`src/rtl/data_mem_arbiter_if.sv`:
```
// Request/response lanes of NCH cores plus the shared registered data-memory port.
// The arbiter takes the slave side; requesters and memory together form the master side.
interface data_mem_arbiter_if #(
  parameter int NCH = 5,
  parameter int AW  = 32,
  parameter int DW  = 32
);
  logic [NCH-1:0]    req_valid;
  logic [NCH*AW-1:0] req_addr;
  logic [NCH*DW-1:0] req_din;
  logic [NCH*4-1:0]  req_we;
  logic [NCH-1:0]    req_ready;
  logic [NCH-1:0]    rsp_valid;
  logic [DW-1:0]     rsp_dout;
  logic              mem_en;
  logic [AW-1:0]     mem_addr;
  logic [DW-1:0]     mem_din;
  logic [3:0]        mem_we;
  logic [DW-1:0]     mem_dout;

  modport slave (
    input  req_valid, req_addr, req_din, req_we, mem_dout,
    output req_ready, rsp_valid, rsp_dout, mem_en, mem_addr, mem_din, mem_we
  );

  modport master (
    output req_valid, req_addr, req_din, req_we, mem_dout,
    input  req_ready, rsp_valid, rsp_dout, mem_en, mem_addr, mem_din, mem_we
  );
endinterface

```
`src/rtl/data_mem_arbiter.sv`:
```
// Round-robin arbiter of NCH cores onto one registered memory port (grant -> mem_en +1, read rsp +RD_LAT+1);
// a core with a read in flight is held off until its response cycle. Optional DMEM_MAIN_PRIORITY_EN: core 0 always wins.
module data_mem_arbiter #(
  parameter int NCH    = 5,
  parameter int AW     = 32,
  parameter int DW     = 32,
  parameter int RD_LAT = 2
) (
  input logic               clk,
  input logic               rst,
  data_mem_arbiter_if.slave bus
);
  localparam int PW = $clog2(NCH);

  logic [PW-1:0]     ptr_q, ptr_d;
  logic [NCH-1:0]    pending_q, pending_d;
  logic              mem_en_q, mem_rd_q;
  logic [PW-1:0]     mem_id_q;
  logic [AW-1:0]     mem_addr_q;
  logic [DW-1:0]     mem_din_q;
  logic [3:0]        mem_we_q;
  logic [RD_LAT-1:0] pipe_vld_q, pipe_vld_d;
  logic [PW-1:0]     pipe_id_q [RD_LAT];
  logic [PW-1:0]     pipe_id_d [RD_LAT];

  logic [NCH-1:0] eligible, rsp_vld, gnt_oh;
  logic           gnt_found, gnt_rd;
  logic [PW-1:0]  gnt_idx;
  logic [AW-1:0]  gnt_addr;
  logic [DW-1:0]  gnt_din;
  logic [3:0]     gnt_we;

  always_comb begin
    rsp_vld = '0;
    for (int i = 0; i < NCH; i++) begin
      if (pipe_vld_q[RD_LAT-1] && pipe_id_q[RD_LAT-1] == PW'(i)) rsp_vld[i] = 1'b1;
    end
  end

  // The response cycle itself frees the channel, so a waiting core is regranted back-to-back.
  assign eligible = bus.req_valid & (~pending_q | rsp_vld);

  always_comb begin : arb_c
    int           cand;
    logic [PW-1:0] cand_idx;
    cand      = 0;
    cand_idx  = '0;
    gnt_found = 1'b0;
    gnt_idx   = '0;
`ifdef DMEM_MAIN_PRIORITY_EN
    if (eligible[0]) gnt_found = 1'b1;
`endif
    for (int k = 0; k < NCH; k++) begin
      cand = int'(ptr_q) + k;
      if (cand >= NCH) cand = cand - NCH;
      cand_idx = PW'(cand);
`ifdef DMEM_MAIN_PRIORITY_EN
      if (!gnt_found && cand_idx != '0 && eligible[cand_idx]) begin
`else
      if (!gnt_found && eligible[cand_idx]) begin
`endif
        gnt_found = 1'b1;
        gnt_idx   = cand_idx;
      end
    end
  end

  always_comb begin
    ptr_d = ptr_q;
`ifdef DMEM_MAIN_PRIORITY_EN
    if (gnt_found && gnt_idx != '0) begin
`else
    if (gnt_found) begin
`endif
      ptr_d = (gnt_idx == PW'(NCH-1)) ? '0 : gnt_idx + 1'b1;
    end
  end

  always_comb begin
    gnt_oh   = '0;
    gnt_addr = '0;
    gnt_din  = '0;
    gnt_we   = '0;
    for (int i = 0; i < NCH; i++) begin
      if (gnt_idx == PW'(i)) begin
        gnt_oh[i] = gnt_found && !rst;
        gnt_addr  = bus.req_addr[i*AW +: AW];
        gnt_din   = bus.req_din[i*DW +: DW];
        gnt_we    = bus.req_we[i*4 +: 4];
      end
    end
  end

  assign gnt_rd    = (gnt_we == 4'b0000);
  assign pending_d = (pending_q & ~rsp_vld) | (gnt_rd ? gnt_oh : '0);

  // Reads enter the id pipe in their mem_en cycle, so the last stage lines up with mem_dout.
  always_comb begin
    pipe_vld_d[0] = mem_rd_q;
    pipe_id_d[0]  = mem_id_q;
    for (int s = 1; s < RD_LAT; s++) begin
      pipe_vld_d[s] = pipe_vld_q[s-1];
      pipe_id_d[s]  = pipe_id_q[s-1];
    end
  end

  always_ff @(posedge clk or posedge rst) begin
    if (rst) begin
      ptr_q      <= '0;
      pending_q  <= '0;
      mem_en_q   <= 1'b0;
      mem_rd_q   <= 1'b0;
      mem_id_q   <= '0;
      mem_addr_q <= '0;
      mem_din_q  <= '0;
      mem_we_q   <= '0;
      pipe_vld_q <= '0;
      for (int s = 0; s < RD_LAT; s++) pipe_id_q[s] <= '0;
    end else begin
      ptr_q      <= ptr_d;
      pending_q  <= pending_d;
      mem_en_q   <= gnt_found;
      mem_rd_q   <= gnt_found && gnt_rd;
      mem_we_q   <= gnt_found ? gnt_we : 4'b0000;
      pipe_vld_q <= pipe_vld_d;
      pipe_id_q  <= pipe_id_d;
      if (gnt_found) begin
        mem_id_q   <= gnt_idx;
        mem_addr_q <= gnt_addr;
        mem_din_q  <= gnt_din;
      end
    end
  end

  assign bus.req_ready = gnt_oh;
  assign bus.rsp_valid = rsp_vld;
  assign bus.rsp_dout  = (|rsp_vld) ? bus.mem_dout : '0;
  assign bus.mem_en    = mem_en_q;
  assign bus.mem_addr  = mem_addr_q;
  assign bus.mem_din   = mem_din_q;
  assign bus.mem_we    = mem_we_q;
endmodule

```
`src/flat_wrapper.sv`:
```
// flat-port wrapper written by rule: the top's interface ports become plain ports
module data_mem_arbiter_flat 
#(
  parameter int NCH    = 5,
  parameter int AW     = 32,
  parameter int DW     = 32,
  parameter int RD_LAT = 2
)
  (clk, rst, bus_req_valid, bus_req_addr, bus_req_din, bus_req_we, bus_mem_dout, bus_req_ready, bus_rsp_valid, bus_rsp_dout, bus_mem_en, bus_mem_addr, bus_mem_din, bus_mem_we);
  data_mem_arbiter_if #(.NCH(NCH), .AW(AW), .DW(DW)) bus_i ();
  input logic clk;
  input logic rst;
  input wire logic [$bits(bus_i.req_valid)-1:0] bus_req_valid;
  input wire logic [$bits(bus_i.req_addr)-1:0] bus_req_addr;
  input wire logic [$bits(bus_i.req_din)-1:0] bus_req_din;
  input wire logic [$bits(bus_i.req_we)-1:0] bus_req_we;
  input wire logic [$bits(bus_i.mem_dout)-1:0] bus_mem_dout;
  output wire logic [$bits(bus_i.req_ready)-1:0] bus_req_ready;
  output wire logic [$bits(bus_i.rsp_valid)-1:0] bus_rsp_valid;
  output wire logic [$bits(bus_i.rsp_dout)-1:0] bus_rsp_dout;
  output wire logic [$bits(bus_i.mem_en)-1:0] bus_mem_en;
  output wire logic [$bits(bus_i.mem_addr)-1:0] bus_mem_addr;
  output wire logic [$bits(bus_i.mem_din)-1:0] bus_mem_din;
  output wire logic [$bits(bus_i.mem_we)-1:0] bus_mem_we;
  assign bus_i.req_valid = bus_req_valid;
  assign bus_i.req_addr = bus_req_addr;
  assign bus_i.req_din = bus_req_din;
  assign bus_i.req_we = bus_req_we;
  assign bus_i.mem_dout = bus_mem_dout;
  assign bus_req_ready = bus_i.req_ready;
  assign bus_rsp_valid = bus_i.rsp_valid;
  assign bus_rsp_dout = bus_i.rsp_dout;
  assign bus_mem_en = bus_i.mem_en;
  assign bus_mem_addr = bus_i.mem_addr;
  assign bus_mem_din = bus_i.mem_din;
  assign bus_mem_we = bus_i.mem_we;
  data_mem_arbiter #(.NCH(NCH), .AW(AW), .DW(DW), .RD_LAT(RD_LAT)) u_core (.clk(clk), .rst(rst), .bus(bus_i));
endmodule
```
`config.mk`:
```
export PLATFORM = ihp-sg13g2
export DESIGN_NAME = data_mem_arbiter_flat
export DESIGN_NICKNAME = d
export VERILOG_FILES = /design/src/rtl/data_mem_arbiter_if.sv /design/src/rtl/data_mem_arbiter.sv /design/src/flat_wrapper.sv
export SDC_FILE = /design/constraint.sdc
export NUM_CORES = 1
export LEC_CHECK = 0
export ABC_AREA = 1
export BUFFER_PORTS_ARGS = -buffer_cell sg13g2_buf_2
export CORE_MARGIN = 22
export CORE_UTILIZATION = 48
export CTS_CLUSTER_DIAMETER = 50
export CTS_CLUSTER_SIZE = 8
export DETAILED_ROUTE_END_ITERATION = 10
export PLACE_DENSITY = 0.89
export SLEW_MARGIN = 0
export SYNTH_ARGS = -nofsm -noshare
export SYNTH_HDL_FRONTEND = slang
export SYNTH_SLANG_ARGS = --single-unit
export TNS_END_PERCENT = 5
```
`constraint.sdc`:
```
create_clock -name clk -period 3.2 [get_ports clk]
set_input_delay 0.16 -clock clk [delete_from_list [all_inputs] [get_ports clk]]
set_output_delay 0.16 -clock clk [all_outputs]
set_load 0.05 [all_outputs]
```
==> summary.txt, run 1 <==
Pwr
  • P_int: 2.32 mW
  • Psw: 0.425 mW
  • Total Power: 2.74 mW
  • Lkg Pwr: 497 nW
  • Worst VDD drop: 3.65 mV
  • PD cells: 168 mW/mm^2
  • Sw Share: 15.5%
  • Clk pwr share: 40.3%
  • Flop pwr share: 52.0%
  • Comb power frac: 7.6%

Synth
  • Mapped Nets: 1,204
  • Multiplexer share of the synthesized area: 0%
  • Post-synthesis simple-gate area fraction: 27.9%
  • Area fraction in compound gates after synthesis: 23.2%
  • Mapped Cells: 825
  • Synth Cell Area: 0.0110 sq mm
  • Largest family of logic cells by synthesized area: simple AND/OR/NAND/NOR gates
  • Yosys warning total: 1
  • Synthesized area per cell: 13.4 sq um
  • Number of distinct library cells after synthesis: 26
  • Seq/Total Area, Yosys: 39.5%
  • XOR/XNOR Fraction of Synth Area: 0%
  • Seq cells post-synth: 89

Clocking
  • Post-cts gate resize count: 0
  • H-tree Lvls: 4
  • Maximum buffer depth of the clock tree: 2
  • Worst-Skew Late Latency: 0.29 ns
  • Clock transition at path regs: 0.03 ns
  • Post-CTS Hold Buffers: 0
  • Post-CTS Setup Repair Bufs: 0
  • CTS buffer count: 17
  • TritonCTS clock tree: done
  • Root Driver: buf_8
  • Clk sink count: 89

Setup path
  • Worst path max stage delay: 0.24 ns
  • CP Capture Type: primary output
  • Critical-path top delay cell: nor2_2
  • Startpoint types: flop
  • Worst Path Max Fanout: 8
  • Worst EP required: 3.04 ns
  • R2R setup slack: 0.44 ns
  • CP most frequent cell: nand2_1
  • Worst path cell trace: buf_1 > nand2_1 > nand3_1 > nand2_2 > inv_2 > nand2_1 > nand2_1 > nand2_2 > nand2_1 > nand2_2 > nor2_2 > nand3_1 > nor3_1 > nor2_1 > nor2_2 > buf_2 > inv_1 > nor2_1 > buf_2
  • CP arrival: 2.81 ns
  • Critical path class: reg -> out

Timing
  • RSZ-0062 raised after global routing: no
  • Max Clock Freq: 0.336 GHz
  • Setup Viol. Count Final: 0
  • Worst-Margin Slew: 0.320 ns
  • Pins over their fanout limit: 1
  • Hold Fails Final Rpt: 0
  • Final TNS setup: 0 ns
  • Fin. max-slew vios: 0
  • Min setup slack post-route: 0.227 ns
  • Minimum clock period: 2.97 ns
  • Final Skew: 0.00453 ns
  • Slew headroom: 87.3%
  • Post-route clock period utilization: 92.9%

Global routing
  • Vias in the first global route: 8,183
  • Global route overflow: 0
  • Initial antenna violation count: 0
  • Pin count of the biggest net entering global routing: 17
  • All-layer global routing usage: 15.5%
  • First-pass GRT wire length: 65,300 um

Floorplan
  • Die X: 196 um
  • Core area: 0.0223 sq mm
  • Die area: 0.0383 sq mm
  • Cell Rows: 39
  • Tapcells: 0
  • Die span in y: 196 um
  • Initial Util: 49.5%
  • # IOs: 490

Placement
  • RD Place Congestion: 0.698
  • DP Wirelength: 40,200 um
  • # port buffers: 489
  • Pre-CTS setup slack: 0.500 ns

Route
  • Drt drc: 0
  • Number of DRC markers in iteration 0: 756
  • Wire length per cell: 33.5 um
  • Post-route ant nets: 0
  • Vias: 8,291
  • Initial DRT Pass Iterations: 4
  • Vias per inst: 6.02
  • Detailed Route WL: 46,100 um

Hold path
  • Worst hold-check path type: in -> reg

Final layout
  • Inserted Diodes: 0
  • Final core occ: 73.3%
  • P&R area growth vs syn: 48.2%
  • Ratio of cells with drive above 1 in the final layout: 40.3%
  • # nets final: 1,752

Run status
  • Outcome: complete, but fails checks
  • Violated checks: max-fanout violations

Flow run
  • MaxCap Viol Count: 0
-- logic make-up after synthesis --
kind of cell | after synthesis
AOI/OAI and AO/OA | 233
buffers and inverters | 128
DFF | 89
and+or+nand+nor | 375
-- final cells by class --
type	count	area [sq um]
Inverter	71	399
Sequential cell	89	4360
Timing Repair Buffer	586	5170
Fill cell	1097	5940
Clock inverter	7	38.1
Multi-Input combinational cell	608	5630
Clock buffer	17	749
-- worst paths after layout --
| check | start | depth (start not counted) | end |
|---|---|---|---|
| worst max register to register | u_core.ptr_q[1] | 20 | u_core.bus.mem_addr[13] |
| worst min-delay path | bus_req_din[5] | 3 | u_core.bus.mem_din[5] |
| worst min register to register | u_core.mem_rd_q | 0 | u_core.pipe_vld_q[0] |
| max in group asynchronous | rst | 6 | u_core.bus.mem_addr[28] |
| worst max-delay path | u_core.ptr_q[1] | 19 | bus_req_ready[1] |
| min in group asynchronous | rst | 3 | u_core.bus.mem_addr[25] |
-- Yosys cell counts --
cell      number  area share [%]
nand2_1      182              12
a22oi_1       90             8.9
dfrbpq_1      89              40
a21oi_1       68             5.6
inv_1         66             3.3
nor2_1        52             3.4
nor2b_1       52             4.3
a221oi_1      50             6.6
nand3_1       24             2.0
nand2_2       23             2.3
o21ai_1       23             1.9
buf_1         21             1.4
buf_4         16             2.1
buf_2         15             1.2
nor2_2        12             1.2
and2_1        11            0.90
nand4_1        8            0.79
buf_8          5             1.1
nor3_1         5            0.41
inv_2          4            0.26
a21o_1         2            0.23
nand2b_1       2            0.16
nor3_2         2            0.30
and3_1         1            0.12
inv_4          1           0.099
nor2b_2        1            0.12
-- flip-flops by register name, indices dropped and copies added (netlist names) --
name                 flops
u_core.bus.mem_addr     32
u_core.bus.mem_din      32
u_core.pending_q         5
u_core.bus.mem_we        4
u_core.mem_id_q          3
u_core.pipe_id_d         3
u_core.pipe_id_q         3
u_core.ptr_q             3
u_core.pipe_vld_q        2
u_core.bus.mem_en        1
u_core.mem_rd_q          1
-- routing by layer --
| metal | global-route usage, % | wire length (um) |
|---|---|---|
| Metal2 | 38.2 | 22500 |
| Metal3 | 24.7 | 20900 |
| Metal4 | 0.393 | 2480 |
| Metal5 | 0.226 | 227 |
-- cells in the final DEF, fill, tap and decap left out, drive strengths merged, types with 7 or more instances in the layout --
master / count
a21oi: 68
a221oi: 50
a22oi: 90
and2: 11
buf: 603
dfrbpq: 89
inv: 78
nand2: 205
nand3: 24
nand4: 8
nor2: 64
nor2b: 53
nor3: 7
o21ai: 23
-- stage by stage --
step,std cells,instance area [sq um],hold WS (ns)
final,1378,16300,0.0462
after CTS,1378,16300,0.0280
after detailed placement,1354,15600,0.184
after floorplan,825,11000,0.184
after global placement,1354,15600,0.185
after global routing,1378,16300,0.0252
-- critical path, delay by kind of cell, from the launching register on --
| family | cells | cell delay, ns |
|---|---|---|
| flip-flops | 1 | 0.22 |
| AND/OR/NAND/NOR | 14 | 1.54 |
| buffers and inverters | 5 | 0.78 |
-- power groups by stage --
stage                     Combinational, mW  Clock [mW]  Sequential (mW)
final                                 0.209        1.11             1.43
after global routing                  0.221        1.16             1.43
after CTS                             0.206        1.12             1.43
after detailed placement              0.205           0             1.44
after global placement                0.203           0             1.44
after floorplan                      0.0358           0             1.44
Power figures use the tool's default switching activity.
==> run 2, diff against run 1 <==
Settings changed: CORE_UTILIZATION 48 to 40, PLACE_DENSITY 0.89 to 0.79.
Clock period 3.2 ns to 2.4 ns, I/O delays scaled along.
==> summary.txt, run 2 (synthesis gave the netlist of run 1 again) <==
Timing
  • Max Clock Freq: 0.427 GHz
  • Minimum clock period: 2.34 ns
  • Setup Viol. Count Final: 0 (unchanged)
  • Final Skew: 0.00841 ns (+0.00388 ns)
  • Slew headroom: 88.6% (+1.4 points)
  • Hold Fails Final Rpt: 0 (unchanged)
  • RSZ-0062 raised after global routing: yes
  • Worst-Margin Slew: 0.285 ns (-0.0349 ns)
  • Pins over their fanout limit: 1 (unchanged)
  • Post-route clock period utilization: 97.6%
  • Final TNS setup: 0 ns (unchanged)
  • Fin. max-slew vios: 0 (unchanged)

Setup path
  • Register-to-Register Path Depth: 24 (+20%)
  • Startpoint types: flop
  • Worst Path Max Fanout: 7 (-1)
  • RR Startpoint: u_core.ptr_q[0]
  • CP Capture Type: primary output
  • R2R setup slack: 0.08 ns (-0.36 ns)
  • Reg2reg end: u_core.bus.mem_addr[31]
  • Worst EP required: 2.28 ns (-0.76 ns)
  • CP arrival: 2.22 ns (-0.59 ns)
  • Critical path class: reg -> out

Placement
  • DP Wirelength: 40,600 um (+1.0%)
  • RD Place Congestion: 0.674 (-3.4%)
  • Placed standard-cell area: 0.0159 sq mm (+2.3%)
  • # port buffers: 489 (unchanged)

Global routing
  • Initial antenna violation count: 0 (unchanged)
  • Global route overflow: 0 (unchanged)
  • Pin count of the biggest net entering global routing: 17 (unchanged)
  • Vias in the first global route: 8,362 (+2.2%)
  • All-layer global routing usage: 13.6% (-1.9 points)
  • First-pass GRT wire length: 65,600 um (+0.42%)

Pwr
  • Flop pwr share: 52.0% (about the same)
  • Psw: 0.558 mW (+31%)
  • Comb power frac: 7.8% (+0.2 points)
  • PD cells: 208 mW/mm^2 (+24%)
  • Total Power: 3.66 mW (+33%)
  • P_int: 3.10 mW (+34%)
  • Clk pwr share: 40.1% (-0.2 points)
  • Sw Share: 15.3% (-0.23 points)
  • Lkg Pwr: 724 nW (+46%)
  • Worst VDD drop: 8.66 mV (+140%)

Route
  • Vias per inst: 5.92 (-1.7%)
  • Drt drc: 0 (unchanged)
  • Detailed Route WL: 47,500 um (+3.0%)
  • Post-route ant nets: 0 (unchanged)
  • Number of DRC markers in iteration 0: 604 (-20%)
  • Vias: 8,518 (+2.7%)
  • Initial DRT Pass Iterations: 5 (+1)
  • Wire length per cell: 33.0 um (-1.4%)

Final layout
  • P&R area growth vs syn: 59.2%
  • Ratio of cells with drive above 1 in the final layout: 45.5% (+5.1 points)
  • Commonest non-fill, non-tap cell in the layout: buf_2
  • Post-route cell area: 0.0176 sq mm (+7.4%)
  • Inserted Diodes: 0 (unchanged)
  • Final core occ: 65.2% (-8.1 points)
  • # nets final: 1,814 (+3.5%)
  • Most frequent cells in the layout: 508 x buf_2, 166 x nand2_1, 95 x buf_1, 90 x a22oi_1, 85 x dfrbpq_1

Hold path
  • Beginning of the worst hold path: bus_req_addr[18]
  • Hold Crit Depth: 3 (unchanged)
  • Hold EP: u_core.bus.mem_addr[18]
  • Worst hold-check path type: in -> reg

Floorplan
  • Core area: 0.0269 sq mm (+21%)
  • Die span in y: 210 um (+7.4%)
  • # IOs: 490 (unchanged)
  • Die area: 0.0441 sq mm (+15%)
  • Die X: 210 um (+7.4%)
  • Cell Rows: 43 (+10%)
  • Tapcells: 0 (unchanged)
  • Initial Util: 41.0% (-8.5 points)

Clocking
  • Worst-Skew Late Latency: 0.30 ns (about the same)
  • TritonCTS clock tree: done
  • Clock transition at path regs: 0.03 ns (about the same)
  • CTS buffer count: 17 (unchanged)
  • H-tree Lvls: 4 (unchanged)
  • Maximum buffer depth of the clock tree: 2 (unchanged)
  • Root Driver: buf_8
  • Clk sink count: 89 (unchanged)

Run status
  • Violated checks: max-fanout violations
  • Outcome: complete, but fails checks

Flow run
  • MaxCap Viol Count: 0 (unchanged)
## run 2: cell count changes in the layout (fill, tap and decap cells not counted), moves of 5 or more
cell | before | now
buf_2 | 495 | 508
inv_1 | 73 | 64
inv_2 | 4 | 11
nand2_1 | 182 | 166
dlygate4sd3_1 | 0 | 8
nor2_2 | 12 | 25
nor2_1 | 52 | 39
buf_8 | 2 | 27
nand2_2 | 23 | 39
buf_4 | 0 | 11
buf_1 | 90 | 95
## run 2: worst max-delay path: stages, from the launching register on
cell,delay (ns)
dfrbpq_2,0.22
inv_1,0.05
nand2_2,0.08
nand2_1,0.05
nand2_1,0.09
nand2_2,0.06
inv_1,0.06
nand2_1,0.04
nand3_1,0.08
nand2_1,0.04
nor2_1,0.04
nor2_2,0.11
buf_1,0.11
inv_1,0.05
nand3_1,0.05
nand2_1,0.08
nor2_1,0.08
nand2_2,0.08
nor3_2,0.17
buf_8,0.12
nor2b_2,0.14
buf_8,0.12
## run 2: worst max path at each step
stage | startpoint | end | slack, ns | depth (start not counted)
after floorplan | u_core.pipe_id_q[2] | u_core.pending_q[0] | 0.08 | 20
after global placement | u_core.ptr_q[0] | bus_req_ready[2] | -0.01 | 17
after detailed placement | u_core.ptr_q[0] | bus_req_ready[2] | -0.05 | 17
after CTS | u_core.pipe_id_q[1] | bus_req_ready[3] | -0.02 | 20
after global routing | u_core.ptr_q[0] | bus_req_ready[0] | -0.12 | 21
final | u_core.ptr_q[0] | bus_req_ready[0] | 0.06 | 21
## run 2: layer usage
metal   GRT usage, %  wire [um]  vias to the layer above
Metal3          21.4      20900                      402
Metal2          34.0      23500                     3959
Metal1             -          -                     4146
Metal5             0         89                        -
Metal4         0.270       2960                       11
## run 2: per-stage QoR
step | setup slack [ns] | cells | hold slack, ns
floorplan | 0.0817 | 825 | 0.184
global placement | -0.0102 | 1369 | 0.185
detailed placement | -0.0546 | 1369 | 0.184
CTS | -0.0245 | 1412 | 0.00957
global route | -0.125 | 1440 | 0.00925
finish | 0.0583 | 1440 | 0.0308
## run 2: timing repair
item | 4_1_cts | 5_1_grt
pin swaps | 8 | 30
endpoints found under the hold margin | 8 | 0
hold buffers | 8 | 0
setup buffers | 11 | 28
resized for setup | 37 | 63
setup endpoints to repair | 24 | 75
## run 2: power groups by stage
stage / combinational, mW / sequential [mW] / clock [mW]
after global placement: 0.268 / 1.92 / 0
after detailed placement: 0.271 / 1.92 / 0
final: 0.287 / 1.90 / 1.47
after global routing: 0.304 / 1.90 / 1.55
after floorplan: 0.0477 / 1.92 / 0
after CTS: 0.282 / 1.90 / 1.48
## run 2: final cells by class
class | instances | area [sq um]
Fill cell | 1443 | 9360
Inverter | 71 | 423
Sequential cell | 89 | 4370
Multi-Input combinational cell | 608 | 5780
Timing Repair Buffer | 648 | 6200
Clock inverter | 7 | 38.1
Clock buffer | 17 | 749
==> run 3, diff against run 2 <==
Settings changed: ABC_AREA 1 to not set, PLACE_DENSITY 0.79 to 0.77, SETUP_SLACK_MARGIN set to 0.02.
==> summary.txt, run 3 <==
Run status
  • Outcome: complete, but fails checks
  • Violated checks: max-fanout violations, negative setup slack

Route
  • Drt drc: 0 (unchanged)
  • Number of DRC markers in iteration 0: 596 (-1.3%)
  • Post-route ant nets: 0 (unchanged)
  • Wire length per cell: 34.4 um (+4.4%)
  • Vias: 8,920 (+4.7%)
  • Vias per inst: 6.16 (+4.2%)
  • Initial DRT Pass Iterations: 4 (-1)
  • Detailed Route WL: 49,800 um (+4.9%)

Setup path
  • Startpoint types: flop
  • Worst path max stage delay: 0.20 ns (-0.02 ns)
  • Critical-path top delay cell: dfrbpq_2
  • Critical path class: reg -> reg
  • CP arrival: 2.61 ns (+0.39 ns)
  • Worst EP required: 2.57 ns (+0.29 ns)
  • CP Capture Type: flop
  • Worst Path Max Fanout: 5 (-2)
  • CP most frequent cell: buf_1

Placement
  • Post-Place Cells: 1,332 (-2.7%)
  • RD Place Congestion: 0.724 (+7.4%)
  • DP Wirelength: 42,100 um (+3.7%)
  • # port buffers: 489 (unchanged)

Clocking
  • Clock transition at path regs: 0.03 ns (about the same)
  • TritonCTS clock tree: done
  • Root Driver: buf_8
  • Maximum buffer depth of the clock tree: 2 (unchanged)
  • Clk sink count: 89 (unchanged)
  • H-tree Lvls: 4 (unchanged)
  • CTS buffer count: 17 (unchanged)
  • Worst-Skew Late Latency: 0.30 ns (about the same)

Synth
  • Mapped Nets: 1,149 (-4.6%)
  • Mapped Cells: 770 (-6.7%)
  • Synthesized area per cell: 15.8 sq um (+18%)
  • Count leader, synth: a22oi_1
  • Top post-synthesis cells by count: 141 x a22oi_1, 131 x mux2_1, 89 x dfrbpq_1
  • Synth top area share: 36.0% (-3.6 points)
  • Synth area leader: dfrbpq_1
  • Main synth FF type: dfrbpq_1
  • Synth Cell Area: 0.0121 sq mm (+10%)
  • Number of distinct library cells after synthesis: 32 (+23%)
  • Yosys warning total: 1 (unchanged)
  • Seq cells post-synth: 89 (unchanged)
  • Seq/Total Area, Yosys: 36.0% (-3.6 points)
  • Synth area leaders: dfrbpq_1 36%, mux2_1 20%, a22oi_1 13%, o21ai_1 6.4%, and2_1 3.4%

Floorplan
  • Tapcells: 0 (unchanged)
  • # IOs: 490 (unchanged)
  • Core area: 0.0296 sq mm (+9.8%)
  • Cell Rows: 45 (+4.7%)
  • Die span in y: 218 um (+3.8%)
  • Die X: 218 um (+3.8%)
  • Initial Util: 41.0% (+0.053 points)
  • Die area: 0.0476 sq mm (+7.8%)

Global routing
  • Global route overflow: 0 (unchanged)
  • Vias in the first global route: 8,646 (+3.4%)
  • Pin count of the biggest net entering global routing: 17 (unchanged)
  • Initial antenna violation count: 0 (unchanged)
  • First-pass GRT wire length: 67,400 um (+2.8%)
  • All-layer global routing usage: 13.0% (-0.57 points)

Final layout
  • Commonest non-fill, non-tap cell in the layout: buf_2
  • Multi-input logic area: 0.00685 sq mm (+18%)
  • Finished Layout Cells: 1,447 (+0.49%)
  • # nets final: 1,821 (+0.39%)
  • Reg area: 0.00437 sq mm (+0.12%)
  • P&R area growth vs syn: 56.0%
  • FILL cells: 1,475 (+2.2%)
  • Most frequent cells in the layout: 521 x buf_2, 172 x buf_1, 141 x a22oi_1, 131 x mux2_1, 86 x o21ai_1
  • Ratio of cells with drive above 1 in the final layout: 42.0% (-3.5 points)
  • Inserted Diodes: 0 (unchanged)

Flow run
  • MaxCap Viol Count: 0 (unchanged)

Timing
  • Min setup slack post-route: -0.0411 ns (-0.0995 ns)
  • Max Clock Freq: 0.410 GHz (-4.1%)
  • Minimum clock period: 2.44 ns (+0.0995 ns)
  • Slew headroom: 88.9% (+0.21 points)
  • Hold Fails Final Rpt: 0 (unchanged)
  • Final Skew: 0.0126 ns (+0.00415 ns)
  • Post-route clock period utilization: 102% (+4.1 points)
  • Setup Viol. Count Final: 1 (+1)
  • Worst-Margin Slew: 0.279 ns (-0.00531 ns)
  • Pins over their fanout limit: 1 (unchanged)
  • RSZ-0062 raised after global routing: yes
  • Fin. max-slew vios: 0 (unchanged)

Hold path
  • Worst hold-check path type: in -> reg
[run 3: final timing paths]
path	startpoint	endpoint	slack [ns]	cells after the start
max in group asynchronous	rst	u_core.bus.mem_din[0]	1.58	5
min in group asynchronous	rst	u_core.bus.mem_addr[0]	0.28	3
hold reg to reg	u_core.pipe_id_d[2]	u_core.pipe_id_q[2]	0.19	0
hold / removal	bus_req_addr[142]	u_core.bus.mem_addr[14]	0.12	4
setup / recovery	u_core.pipe_id_q[2]	u_core.pending_q[1]	-0.04	29
setup reg to reg	u_core.pipe_id_q[2]	u_core.pending_q[1]	-0.04	29
[run 3: cell type report]
type,count,area share (%)
Clock buffer,17,3.96
Clock inverter,7,0.201
Inverter,28,0.815
Multi-Input combinational cell,571,36.2
Sequential cell,89,23.1
Timing Repair Buffer,735,35.7
[run 3: per-layer routing]
| metal | up-vias | share of wire, % | wire (um) | GRT usage, % |
|---|---|---|---|---|
| Metal5 | - | 0.18 | 91 | 0 |
| Metal4 | 13 | 6.0 | 2970 | 0.0928 |
| Metal3 | 419 | 50 | 24800 | 23.3 |
| Metal2 | 4185 | 44 | 21900 | 29.1 |
| Metal1 | 4303 | - | - | - |
[run 3: through the flow]
step / utilization [%] / instance area, sq um / worst slack (ns) / setup TNS, ns / hold slack [ns]
6_report: 64.0 / 18900 / -0.0411 / -0.0411 / 0.119
5_1_grt: 64.0 / 18900 / -0.233 / -0.585 / 0.0970
4_1_cts: 61.5 / 18200 / 0.0173 / 0 / 0.0919
3_5_place_dp: 57.9 / 17100 / -0.0487 / -0.304 / 0.184
3_3_place_gp: 57.9 / 17100 / 0.0516 / 0 / 0.185
2_1_floorplan: - / 12100 / 0.245 / 0 / 0.184
[run 3: logic make-up after synthesis]
kind of cell / after synthesis / share of synthesized area (%)
flip-flops: 89 / 36.0
AO/OA/AOI/OAI: 260 / 22.1
AND/OR/NAND/NOR: 179 / 14.1
XOR/XNOR: 1 / 0.120
multiplexers: 131 / 19.6
buffers and inverters: 110 / 8.13
[run 3: timing repair]
action | in CTS | in global routing
setup buffers | 23 | 69
gates resized for setup | 18 | 50
pin swaps | 11 | 29
setup endpoints to repair | 26 | 75
hold buffers | 0 | 0
hold endpoints to repair | 0 | 0
[run 3: critical path, delay by kind of cell, from the launching register on]
kind | cells | cell delay [ns]
buffers and inverters | 26 | 1.79
AOI/OAI and AO/OA | 2 | 0.21
DFF | 1 | 0.20
and+or+nand+nor | 1 | 0.13
Power of run 3 is left out: the tool's default activity adds up to more than one toggle a clock period on the data nets, which glitch-free logic cannot reach.
